## src/rtl/parity_rx_pkg.sv

```systemverilog
// rtl/parity_rx_pkg.sv - shared types and constants for the parity frame receiver
package parity_rx_pkg;

    localparam int DEF_BIT_CYCLES = 4;

    typedef enum logic [2:0] {
        IDLE,
        START,
        DATA,
        PARITY,
        STOP
    } rx_state_t;

endpackage

```

## src/rtl/sync2.sv

```systemverilog
// rtl/sync2.sv - two-flop synchronizer for an asynchronous line that idles high
module sync2 (
    input  logic clk,
    input  logic rst,
    input  logic d,
    output logic q
);

    logic s1;

    always_ff @(posedge clk) begin
        if (rst) begin
            s1 <= 1'b1;
            q  <= 1'b1;
        end else begin
            s1 <= d;
            q  <= s1;
        end
    end

endmodule

```

## src/rtl/parity_frame_rx.sv

```systemverilog
// rtl/parity_frame_rx.sv - deserializes a start/4 data/parity/stop frame for the parity checker
module parity_frame_rx
    import parity_rx_pkg::*;
#(
    parameter int BIT_CYCLES = DEF_BIT_CYCLES
) (
    input  logic clk,
    input  logic rst,
    input  logic sin,
    output logic a,
    output logic b,
    output logic c,
    output logic d,
    output logic p,
    output logic valid,
    output logic ferr,
    output logic busy
);

    localparam int CW = $clog2(BIT_CYCLES);
    localparam logic [CW-1:0] HALF_LOAD = CW'(BIT_CYCLES / 2 - 1);
    localparam logic [CW-1:0] FULL_LOAD = CW'(BIT_CYCLES - 1);

    logic ss;

    rx_state_t     state, state_n;
    logic [CW-1:0] cnt, cnt_n;
    logic [1:0]    idx, idx_n;
    logic [3:0]    shd, shd_n;
    logic          shp, shp_n;
    logic [3:0]    dat_q, dat_n;
    logic          par_q, par_n;
    logic          valid_n, ferr_n;

    sync2 u_sync (
        .clk (clk),
        .rst (rst),
        .d   (sin),
        .q   (ss)
    );

    always_ff @(posedge clk) begin
        if (rst) begin
            state <= IDLE;
            cnt   <= '0;
            idx   <= '0;
            shd   <= '0;
            shp   <= 1'b0;
            dat_q <= '0;
            par_q <= 1'b0;
            valid <= 1'b0;
            ferr  <= 1'b0;
        end else begin
            state <= state_n;
            cnt   <= cnt_n;
            idx   <= idx_n;
            shd   <= shd_n;
            shp   <= shp_n;
            dat_q <= dat_n;
            par_q <= par_n;
            valid <= valid_n;
            ferr  <= ferr_n;
        end
    end

    // Every sampling state counts down to zero, samples mid-bit, then reloads.
    always_comb begin
        state_n = state;
        cnt_n   = cnt;
        idx_n   = idx;
        shd_n   = shd;
        shp_n   = shp;
        dat_n   = dat_q;
        par_n   = par_q;
        valid_n = 1'b0;
        ferr_n  = 1'b0;
        case (state)
            IDLE: begin
                if (!ss) begin
                    state_n = START;
                    cnt_n   = HALF_LOAD;
                end
            end
            START: begin
                if (cnt != '0) begin
                    cnt_n = cnt - 1'b1;
                end else if (!ss) begin
                    state_n = DATA;
                    idx_n   = 2'd0;
                    cnt_n   = FULL_LOAD;
                end else begin
                    state_n = IDLE;
                end
            end
            DATA: begin
                if (cnt != '0) begin
                    cnt_n = cnt - 1'b1;
                end else begin
                    shd_n[idx] = ss;
                    cnt_n      = FULL_LOAD;
                    if (idx == 2'd3) begin
                        state_n = PARITY;
                    end else begin
                        idx_n = idx + 2'd1;
                    end
                end
            end
            PARITY: begin
                if (cnt != '0) begin
                    cnt_n = cnt - 1'b1;
                end else begin
                    shp_n   = ss;
                    cnt_n   = FULL_LOAD;
                    state_n = STOP;
                end
            end
            STOP: begin
                if (cnt != '0) begin
                    cnt_n = cnt - 1'b1;
                end else begin
                    if (ss) begin
                        dat_n   = shd;
                        par_n   = shp;
                        valid_n = 1'b1;
                    end else begin
                        ferr_n = 1'b1;
                    end
                    state_n = IDLE;
                end
            end
            default: state_n = IDLE;
        endcase
    end

    assign a    = dat_q[0];
    assign b    = dat_q[1];
    assign c    = dat_q[2];
    assign d    = dat_q[3];
    assign p    = par_q;
    assign busy = (state != IDLE);

endmodule

```

## config.mk

```make
export PLATFORM = asap7
export DESIGN_NAME = parity_frame_rx
export DESIGN_NICKNAME = d
export VERILOG_FILES = /design/src/rtl/parity_rx_pkg.sv /design/src/rtl/sync2.sv /design/src/rtl/parity_frame_rx.sv
export SDC_FILE = /design/constraint.sdc
export NUM_CORES = 1
export LEC_CHECK = 0
export ABC_AREA = 1
export BUFFER_PORTS_ARGS = -buffer_cell BUFx2_ASAP7_75t_R
export CORE_ASPECT_RATIO = 1.5
export CORE_UTILIZATION = 55
export CORNER = TC
export CTS_BUF_LIST = BUFx8_ASAP7_75t_R
export CTS_CLUSTER_SIZE = 28
export DETAILED_ROUTE_END_ITERATION = 16
export PLACE_DENSITY_LB_ADDON = 0.15
export REMOVE_ABC_BUFFERS = 1
export SLEW_MARGIN = 25
export SYNTH_ARGS = -nofsm -noshare
export SYNTH_HDL_FRONTEND = slang
export SYNTH_SLANG_ARGS = --single-unit
```

## constraint.sdc

```tcl
# times in ps, capacitances in fF
create_clock -name clk -period 200 [get_ports clk]
set_clock_uncertainty 10 [all_clocks]
set_input_delay 20 -clock clk [delete_from_list [all_inputs] [get_ports clk]]
set_output_delay 20 -clock clk [all_outputs]
set_load 2 [all_outputs]
```

[Word level (Yosys, flattened, before mapping)]
Cells that the tools add are included.
Cells by class
  shifts and indexed selects: 0
  equality and inequality tests: 15
  bitwise logic cells: 2
  divide/modulo/power cells: 0
  mux-type cells: 24
  add/sub/neg operators: 2
  multipliers: 0
  reduce and logical (&&, ||, !) cells: 14
  magnitude comparators: 2
Operators by type and width (number)
  $mux W2: 10
  $mux W3: 6
  $ne A2 B2 Y1 const B: 9
  $pmux W3 S5: 1
  $pmux W2 S4: 1
  $eq A3 B2 Y1 const B: 2
  $reduce_and A6 Y1: 1
  $reduce_and A5 Y1: 1
  $bwmux W4: 1
  $pmux W2 S2: 1
  $reduce_and A2 Y1: 2
  $reduce_and A4 Y1: 1
  $reduce_bool A2 Y1: 2
  $reduce_bool A4 Y1: 1
  $eq A3 B1 Y1 const B: 1
  $eq A3 B3 Y1 const B: 1
  $logic_not A3 Y1: 1
  $lt A2 B3 Y1 const B: 1
  $mux W1: 3
  $ne A3 B3 Y1 const B: 1
  $reduce_and A3 Y1: 1
  $reduce_bool A3 Y1: 1
  $reduce_or A3 Y1: 1
  $add A2 B1 Y2 const B: 1
  7 further kinds: 8
Storage, ports and cells
  bits in read-only memories: 0
  output and inout bits: 8
  flip-flop bits (word level): 21
  input port bits: 3
  word-level logic and storage cells: 70
  bits in writable memories: 0
  latch bits: 0
  memories: 0

[Logic depth before layout (Yosys ltp)]
Gate-level depths: netlist of run 1.
  depth after elaboration: 5
  mapped depth: 7
  gate-level depth less buffers: 6

[Modules after synthesis]
A second synthesis of run 1 with hierarchy kept.
Unflattened totals
  cell total of the unflattened synthesis: 135
  area total of the unflattened synthesis: 17.409 um^2
Modules (own cells, without submodules)
  parity_frame_rx: cells an instance 128, area an instance 16.388 um^2, times used 1, sequential area each 5.540 um^2
  sync2: cells an instance 7, area an instance 1.021 um^2, times used 1, sequential area each 0.583 um^2

[Worst setup path after synthesis of run 1]
No wires, ideal clock.
  path type: register -> register
  start: register cnt[0]
  end: register state[2]
  cell stages (with the launch flop): 7
  arrival: 183.7 ps
  clock period less this slack: 215.2 ps
  path buffers: 1
  required time: 168.5 ps
  slack: -15.2 ps
  library setup time: 21.5 ps
  path through: DFFHQNx1 NAND2x1 BUFx2 OAI21x1 INVx3 OAI21x1 AOI21x1
Between the ends
  cells in the longest elaborated chain, start to end: 3
  elaborated cells on any way between the ends: 6
  those cells by class: eq/ne (4); reduce/logical (2)
RTL lines
  from (decl): RTL line parity_frame_rx.sv:27  | logic [CW-1:0] cnt, cnt_n;
  from (signal assigned): RTL line parity_frame_rx.sv:55  | cnt <= cnt_n;
  $reduce_bool A2 Y1 *
  $ne A2 B2 Y1 (no source line)
  $reduce_and A6 Y1 (no source line) *
  to (signal assigned): RTL line parity_frame_rx.sv:54  | state <= state_n;
  to (decl): RTL line parity_frame_rx.sv:26  | rx_state_t state, state_n;
Every way passes the cells marked *; elsewhere a longest branch is shown, timed or not.
A chain may end at the register's enable or synchronous reset.

[Worst setup path in the final report of run 1]
  start: register state[0]
  end: register state[1]
Between the ends
  cells in the longest elaborated chain, start to end: 3
  elaborated cells on any way between the ends: 13
  those cells by class: eq/ne (10); mux (1); reduce/logical (2)
RTL lines
  $eq A3 B2 Y1, or another cell as far along: RTL line parity_frame_rx.sv:77  | case (state)
  $ne A2 B2 Y1 (no source line)
  $reduce_and A6 Y1 (no source line)
Several ways; a longest one is shown, not always the timed one.

==> out/qor.tcl, run 1 <==
set qor(mostFrequentLayoutCell) {BUFx3_ASAP7_75t_R}
set qor(core_region_area_um2) 33.0
set qor(synth-seq-cells) 21
set qor(drv.max_cap_violation_count) 0
set qor(drt_wl_cell_um) 1.36
set qor(timing.setup.critical_path_class) {reg2reg}
set qor(placement.cell_area_um2) 22.8
set qor(yosysSeqAreaShare_pct) 32.6
set qor(dr_drc_count) 0
set qor(floorplan.initialDensity_pct) 57.0
set qor(wire_length_of_the_first_global_routing_pass_um) 565
set qor(total_half_perimeter_wirelength_after_legalization_and_detailed_placement_um) 254
set qor(final_layout_size_suffix_gt1_share_pct) 38.4
set qor(drt-vias-per-instance) 5.53
set qor(post-route-util_pct) 76.5
set qor(antenna_cells) 0
set qor(ant_nets) 0
set qor(layout.cells.most_common_list) {BUFx3_ASAP7_75t_R (29), INVx1_ASAP7_75t_R (24), DFFHQNx1_ASAP7_75t_R (21)}
set qor(fin_nets) 202
set qor(io_pins) 11
set qor(synth-warning-count) 1
set qor(buffer_ports.inserted) 10
set qor(maxSlewHeadroom_pct) 81.8
set qor(post-route-cell-area_um2) 25.2
set qor(latest_clock_arrival_within_the_worst_skew_pair_ps) 47
set qor(num_vias) 1382
set qor(post-layout-total-power_mw) 0.396
set qor(synthesis.area_per_instance_um2) 0.122
set qor(report.final.setup_viol) 20
set qor(rsz0062_at_grt) {true}
set qor(synth.distinct_cells) 23
set qor(max-clock-path-buffers) 2
set qor(numCtsBuffers) 3
set qor(grt.overflow.total) 0
set qor(layout_min_cycle_time_ps) 222
set qor(max_slew.worst_pin.slew_ps) 58.2
set qor(achievable-frequency_mhz) 4500
set qor(die_w_um) 6.77
set qor(status) {complete, but fails checks}
set qor(synth.cell_area_um2) 18.8
set qor(postSynthCellCount) 154
set qor(total_global_route_track_usage_pct) 7.14
set qor(failed_checks) {setup timing}
set qor(die-height_um) 9.16
set qor(globalplace.congestion) 0.497
set qor(wl_um) 339
set qor(grt_pass1_vias) 1353
set qor(cp_required_ps) 233
set qor(htree_levels) 1
set qor(areaGrowthSynthToFinish_pct) 34.2
set qor(critPathCaptureType) {register}
set qor(clock_transition_at_the_registers_of_the_reported_paths_ps) 18
set qor(drt_pass1_iterations) 2
set qor(fp.dieArea_um2) 62.0
set qor(finalHoldViolations) 0
set qor(dr.first_iter.drc_count) 25
set qor(setup.worst_path.start_class) {register}
set qor(fin_ws_ps) -22.5
set qor(worst_hold_path_type) {in2reg}
set qor(tritoncts) {done}
set qor(cellLeakagePower_nw) 26.7
set qor(peakVddDrop_v) 0.00640
set qor(clk_root_buffer_cell) {BUFx8_ASAP7_75t_R}
set qor(critical_path.max_fanout) 4
set qor(cts_num_sinks) 21
set qor(core.rowCount) 26
set qor(timing.final.max_slew_violations) 0
set qor(grt_max_degree) 14
set qor(worst-endpoint-arrival_ps) 256
set qor(finalSetupTns_ps) -368
set qor(final.period_utilization_pct) 111
set qor(pwr_density_cell_nw_per_um2) 15700
[cells by family after synthesis]
kind of cell / after synthesis / share of synthesized area, %
compound gates: 41 / 23.7
flops: 21 / 32.6
buf+inv: 38 / 12.2
simple gates: 54 / 31.6
[worst max-delay path, cell delays in order, from the launching register on]
cell and delay, ps:
DFFHQNx1_ASAP7_75t_R 55, BUFx3_ASAP7_75t_R 25, NAND2x2_ASAP7_75t_R 18, BUFx6f_ASAP7_75t_R 23, NOR2x2_ASAP7_75t_R 13, OAI21x1_ASAP7_75t_R 30, INVx3_ASAP7_75t_R 16, OAI21x1_ASAP7_75t_R 16
AOI21x1_ASAP7_75t_R 11
[per-stage QoR]
step | setup slack (ps) | hold WS (ps) | cells
global route | -28.0 | 2.60 | 250
global placement | -24.8 | 35.9 | 234
detailed placement | -26.6 | 36.5 | 234
finish | -22.5 | 2.04 | 250
CTS | -21.9 | 3.13 | 245
floorplan | -55.2 | 4.71 | 145
[worst paths after layout]
| path | startpoint | end | slack [ps] | cells after the start |
|---|---|---|---|---|
| setup reg to reg | state[0]$_SDFFE_PP0P_ | state[1]$_SDFFE_PP0P_ | -22 | 8 |
| setup / recovery | state[0]$_SDFFE_PP0P_ | state[1]$_SDFFE_PP0P_ | -22 | 8 |
| hold reg to reg | u_sync.s1$_SDFF_PP1_ | u_sync.q$_SDFF_PP1_ | 37 | 1 |
| hold / removal | sin | u_sync.s1$_SDFF_PP1_ | 2 | 3 |
[final cells by class]
cell class	instances	area [um2]
clock buffer	3	0.525
clock inverter	1	0.0875
fill	170	7.76
inverter	29	1.40
multi-input combinational	95	10.9
sequential	21	6.12
tap	52	1.52
timing repair buffer	49	4.65
[flip-flops by register name, summed over array words and instances, names as in the netlist, 2 cells and up]
register,flops
cnt,2
dat_q,4
state,3
idx,2
shd,4
[Yosys cell counts]
| library cell | n | area share (%) |
|---|---|---|
| AND2x2_ASAP7_75t_R | 4 | 1.9 |
| AND3x1_ASAP7_75t_R | 3 | 1.4 |
| AO21x1_ASAP7_75t_R | 11 | 5.1 |
| AOI21x1_ASAP7_75t_R | 19 | 12 |
| BUFx2_ASAP7_75t_R | 3 | 1.2 |
| BUFx3_ASAP7_75t_R | 2 | 0.93 |
| BUFx4f_ASAP7_75t_R | 1 | 0.62 |
| BUFx6f_ASAP7_75t_R | 3 | 2.3 |
| DFFHQNx1_ASAP7_75t_R | 21 | 33 |
| INVx1_ASAP7_75t_R | 25 | 5.8 |
| INVx2_ASAP7_75t_R | 3 | 0.93 |
| INVx3_ASAP7_75t_R | 1 | 0.39 |
| NAND2x1_ASAP7_75t_R | 16 | 7.4 |
| NAND2x2_ASAP7_75t_R | 3 | 2.3 |
| NAND3x1_ASAP7_75t_R | 6 | 5.1 |
| NAND3x2_ASAP7_75t_R | 1 | 1.6 |
| NOR2x1_ASAP7_75t_R | 10 | 4.7 |
| NOR2x2_ASAP7_75t_R | 2 | 1.6 |
| NOR3x1_ASAP7_75t_R | 3 | 2.6 |
| OA21x2_ASAP7_75t_R | 1 | 0.54 |
| OAI21x1_ASAP7_75t_R | 10 | 6.2 |
| OR2x2_ASAP7_75t_R | 2 | 0.93 |
| OR4x1_ASAP7_75t_R | 4 | 2.2 |
[per-layer routing]
layer / vias up / wire length, um / track usage [%]
M5: 0 / 8 / 1.97
M2: 755 / 110 / 13.4
M3: 48 / 198 / 16.6
M1: 571 / - / -
M4: 8 / 22 / 1.92
M6: 0 / 0 / 0
M7: - / 0 / 0
[where the power goes]
group	leakage (nW)	switching [mW]	internal, mW
Clock	0.819	0.0447	0.0536
Sequential	4.62	0.00430	0.135
Combinational	21.2	0.0909	0.0673
Total	26.7	0.140	0.256
[what timing repair did]
| item | 4_1_cts | 5_1_grt |
|---|---|---|
| hold buffers | 2 | 0 |
| setup buffers | 5 | 5 |
| endpoints found under the hold margin | 6 | 0 |
| setup endpoints to repair | 20 | 20 |
| pin swaps | 14 | 8 |
| resized for setup | 11 | 5 |
(Power assumes the default switching activity.)
==> run 2: changes to the inputs <==
--- a/constraint.sdc
+++ b/constraint.sdc
@@ -5,2 +5,2 @@
 set_output_delay 20 -clock clk [all_outputs]
-set_load 2 [all_outputs]
+set_load 0.5 [all_outputs]
==> run 2 against run 1 <==
Effect of this change: combinational power about the same; critical path depth is 2 lower; largest cell class unchanged; non-clock buffer count down 1; critical path type unchanged; first-iteration DRC count up 32%; sequential share of layout area is 0.13 points higher; critical endpoint is now shd[1]$_SDFFE_PP0P_; total power decreased by 0.76%; sequential cell count did not move; the run still ends with setup timing unresolved; cell area is 0.52% lower; worst setup slack better by 1.8 ps; maximum frequency increased by 0.80%.
==> out/qor.tcl, run 2 (same netlist as run 1, synthesis figures left out) <==
set qor(status) {complete, but fails checks}
set qor(failed_checks) {setup timing}
set qor(critPathCaptureType) {register}
set qor(drt_wl_cell_um) 1.32
set qor(critical_path.max_fanout) 5
set qor(peakVddDrop_v) 0.00710
set qor(latest_clock_arrival_within_the_worst_skew_pair_ps) 46
set qor(core_region_area_um2) 33.0
set qor(wire_length_of_the_first_global_routing_pass_um) 568
set qor(total_global_route_track_usage_pct) 7.18
set qor(fin_ws_ps) -20.7
set qor(total_half_perimeter_wirelength_after_legalization_and_detailed_placement_um) 254
set qor(worst_hold_path_type) {in2reg}
set qor(layout.cells.most_common_list) {BUFx3_ASAP7_75t_R (28), INVx1_ASAP7_75t_R (23), DFFHQNx1_ASAP7_75t_R (21)}
set qor(die_w_um) 6.77
set qor(drt_pass1_iterations) 2
set qor(finalHoldViolations) 0
set qor(setup.worst_path.start_class) {register}
set qor(grt_max_degree) 14
set qor(post-layout-total-power_mw) 0.393
set qor(buffer_ports.inserted) 10
set qor(floorplan.initialDensity_pct) 57.0
set qor(path_cells) {BUFx3 > INVx4 > NAND3x2 > BUFx6f > OR4x1 > AOI21x1}
set qor(ant_nets) 0
set qor(core.rowCount) 26
set qor(timing.final.max_slew_violations) 0
set qor(cell_family_contributing_the_most_delay_on_the_critical_path) {buffers and inverters}
set qor(timing.setup.critical_path_class) {reg2reg}
set qor(multiInputGateArea_um2) 10.9
set qor(n_fill_cell) 161
set qor(drv.max_cap_violation_count) 0
set qor(achievable-frequency_mhz) 4530
set qor(htree_levels) 1
set qor(num_vias) 1356
set qor(io_pins) 11
set qor(cp_required_ps) 223
set qor(report.final.setup_viol) 19
set qor(clk_root_buffer_cell) {BUFx8_ASAP7_75t_R}
set qor(max_slew.worst_pin.slew_ps) 52.5
set qor(cp_slowest_cell) {DFFHQNx1_ASAP7_75t_R}
set qor(wl_um) 329
set qor(mostFrequentLayoutCell) {BUFx3_ASAP7_75t_R}
set qor(globalplace.congestion) 0.497
set qor(rsz0062_at_grt) {true}
set qor(cts_num_sinks) 21
set qor(pwr_density_cell_nw_per_um2) 15700
set qor(max-clock-path-buffers) 2
set qor(critical_path.n_buffers_inverters) 3
set qor(worst-endpoint-arrival_ps) 244
set qor(maxSlewHeadroom_pct) 83.6
set qor(fin_nets) 201
set qor(areaGrowthSynthToFinish_pct) 33.5
set qor(clock_transition_at_the_registers_of_the_reported_paths_ps) 17
set qor(die-height_um) 9.16
set qor(fp.dieArea_um2) 62.0
set qor(drt-vias-per-instance) 5.45
set qor(grt_pass1_vias) 1360
set qor(cellLeakagePower_nw) 26.4
set qor(setup.reg_to_reg.worst_slack_ps) -21
set qor(dr_drc_count) 0
set qor(top_regs) {dat_q x4, shd x4, state x3}
set qor(seqCellArea_um2) 6.12
set qor(tritoncts) {done}
set qor(numCtsBuffers) 3
set qor(grt.overflow.total) 0
set qor(dr.first_iter.drc_count) 33
set qor(finalSetupTns_ps) -241
set qor(antenna_cells) 0
set qor(final.period_utilization_pct) 110
set qor(final_layout_size_suffix_gt1_share_pct) 38.6
set qor(worst_path_largest_cell_delay_ps) 65
set qor(layout_min_cycle_time_ps) 221
[run 2: per-stage QoR]
step	hold slack [ps]	utilization (%)	cell area [um2]	std cells	worst slack, ps
floorplan	4.71	-	17.8	145	-55.2
global placement	35.9	69.1	22.8	234	-24.8
detailed placement	36.5	69.1	22.8	234	-26.6
CTS	3.13	74.6	24.6	246	-20.8
global route	2.83	76.1	25.1	249	-27.5
finish	2.81	76.1	25.1	249	-20.7
[run 2: layout make-up]
cell class / count / area share [%]
inverter: 29 / 5.64
multi-input combinational: 95 / 43.3
sequential: 21 / 24.4
clock buffer: 3 / 2.09
timing repair buffer: 48 / 18.2
clock inverter: 1 / 0.349
tap: 52 / 6.04
[run 2: timing repair]
item | 4_1_cts | 5_1_grt
pin swaps | 15 | 6
setup endpoints to repair | 20 | 20
setup buffers | 6 | 3
resized for setup | 10 | 5
endpoints found under the hold margin | 6 | 0
hold buffers | 2 | 0
[run 2: tightest hold or removal path: cells and delay by family]
kind	cells	cell delay [ps]
and+or+nand+nor	1	21
buffers and inverters	2	31
[run 2: per-layer routing]
metal  track usage (%)  up-vias  wire (um)
M5                1.97        0          7
M1                   -      569          -
M3                16.6       43        193
M6                   0        0          0
M2                13.6      736        112
M7                   0        -          0
M4                1.92        8         16
[run 2: path summary, 6_finish.rpt]
kind,startpoint,to,cells past startpoint
hold reg to reg,u_sync.s1$_SDFF_PP1_,u_sync.q$_SDFF_PP1_,1
setup / recovery,state[1]$_SDFFE_PP0P_,shd[1]$_SDFFE_PP0P_,6
setup reg to reg,state[1]$_SDFFE_PP0P_,shd[1]$_SDFFE_PP0P_,6
hold / removal,sin,u_sync.s1$_SDFF_PP1_,3
[run 2: power breakdown]
group,total [mW],internal [mW],switching [mW]
Sequential,0.140,0.136,0.00425
Clock,0.0987,0.0537,0.0450
Combinational,0.155,0.0656,0.0892
Total,0.393,0.255,0.138
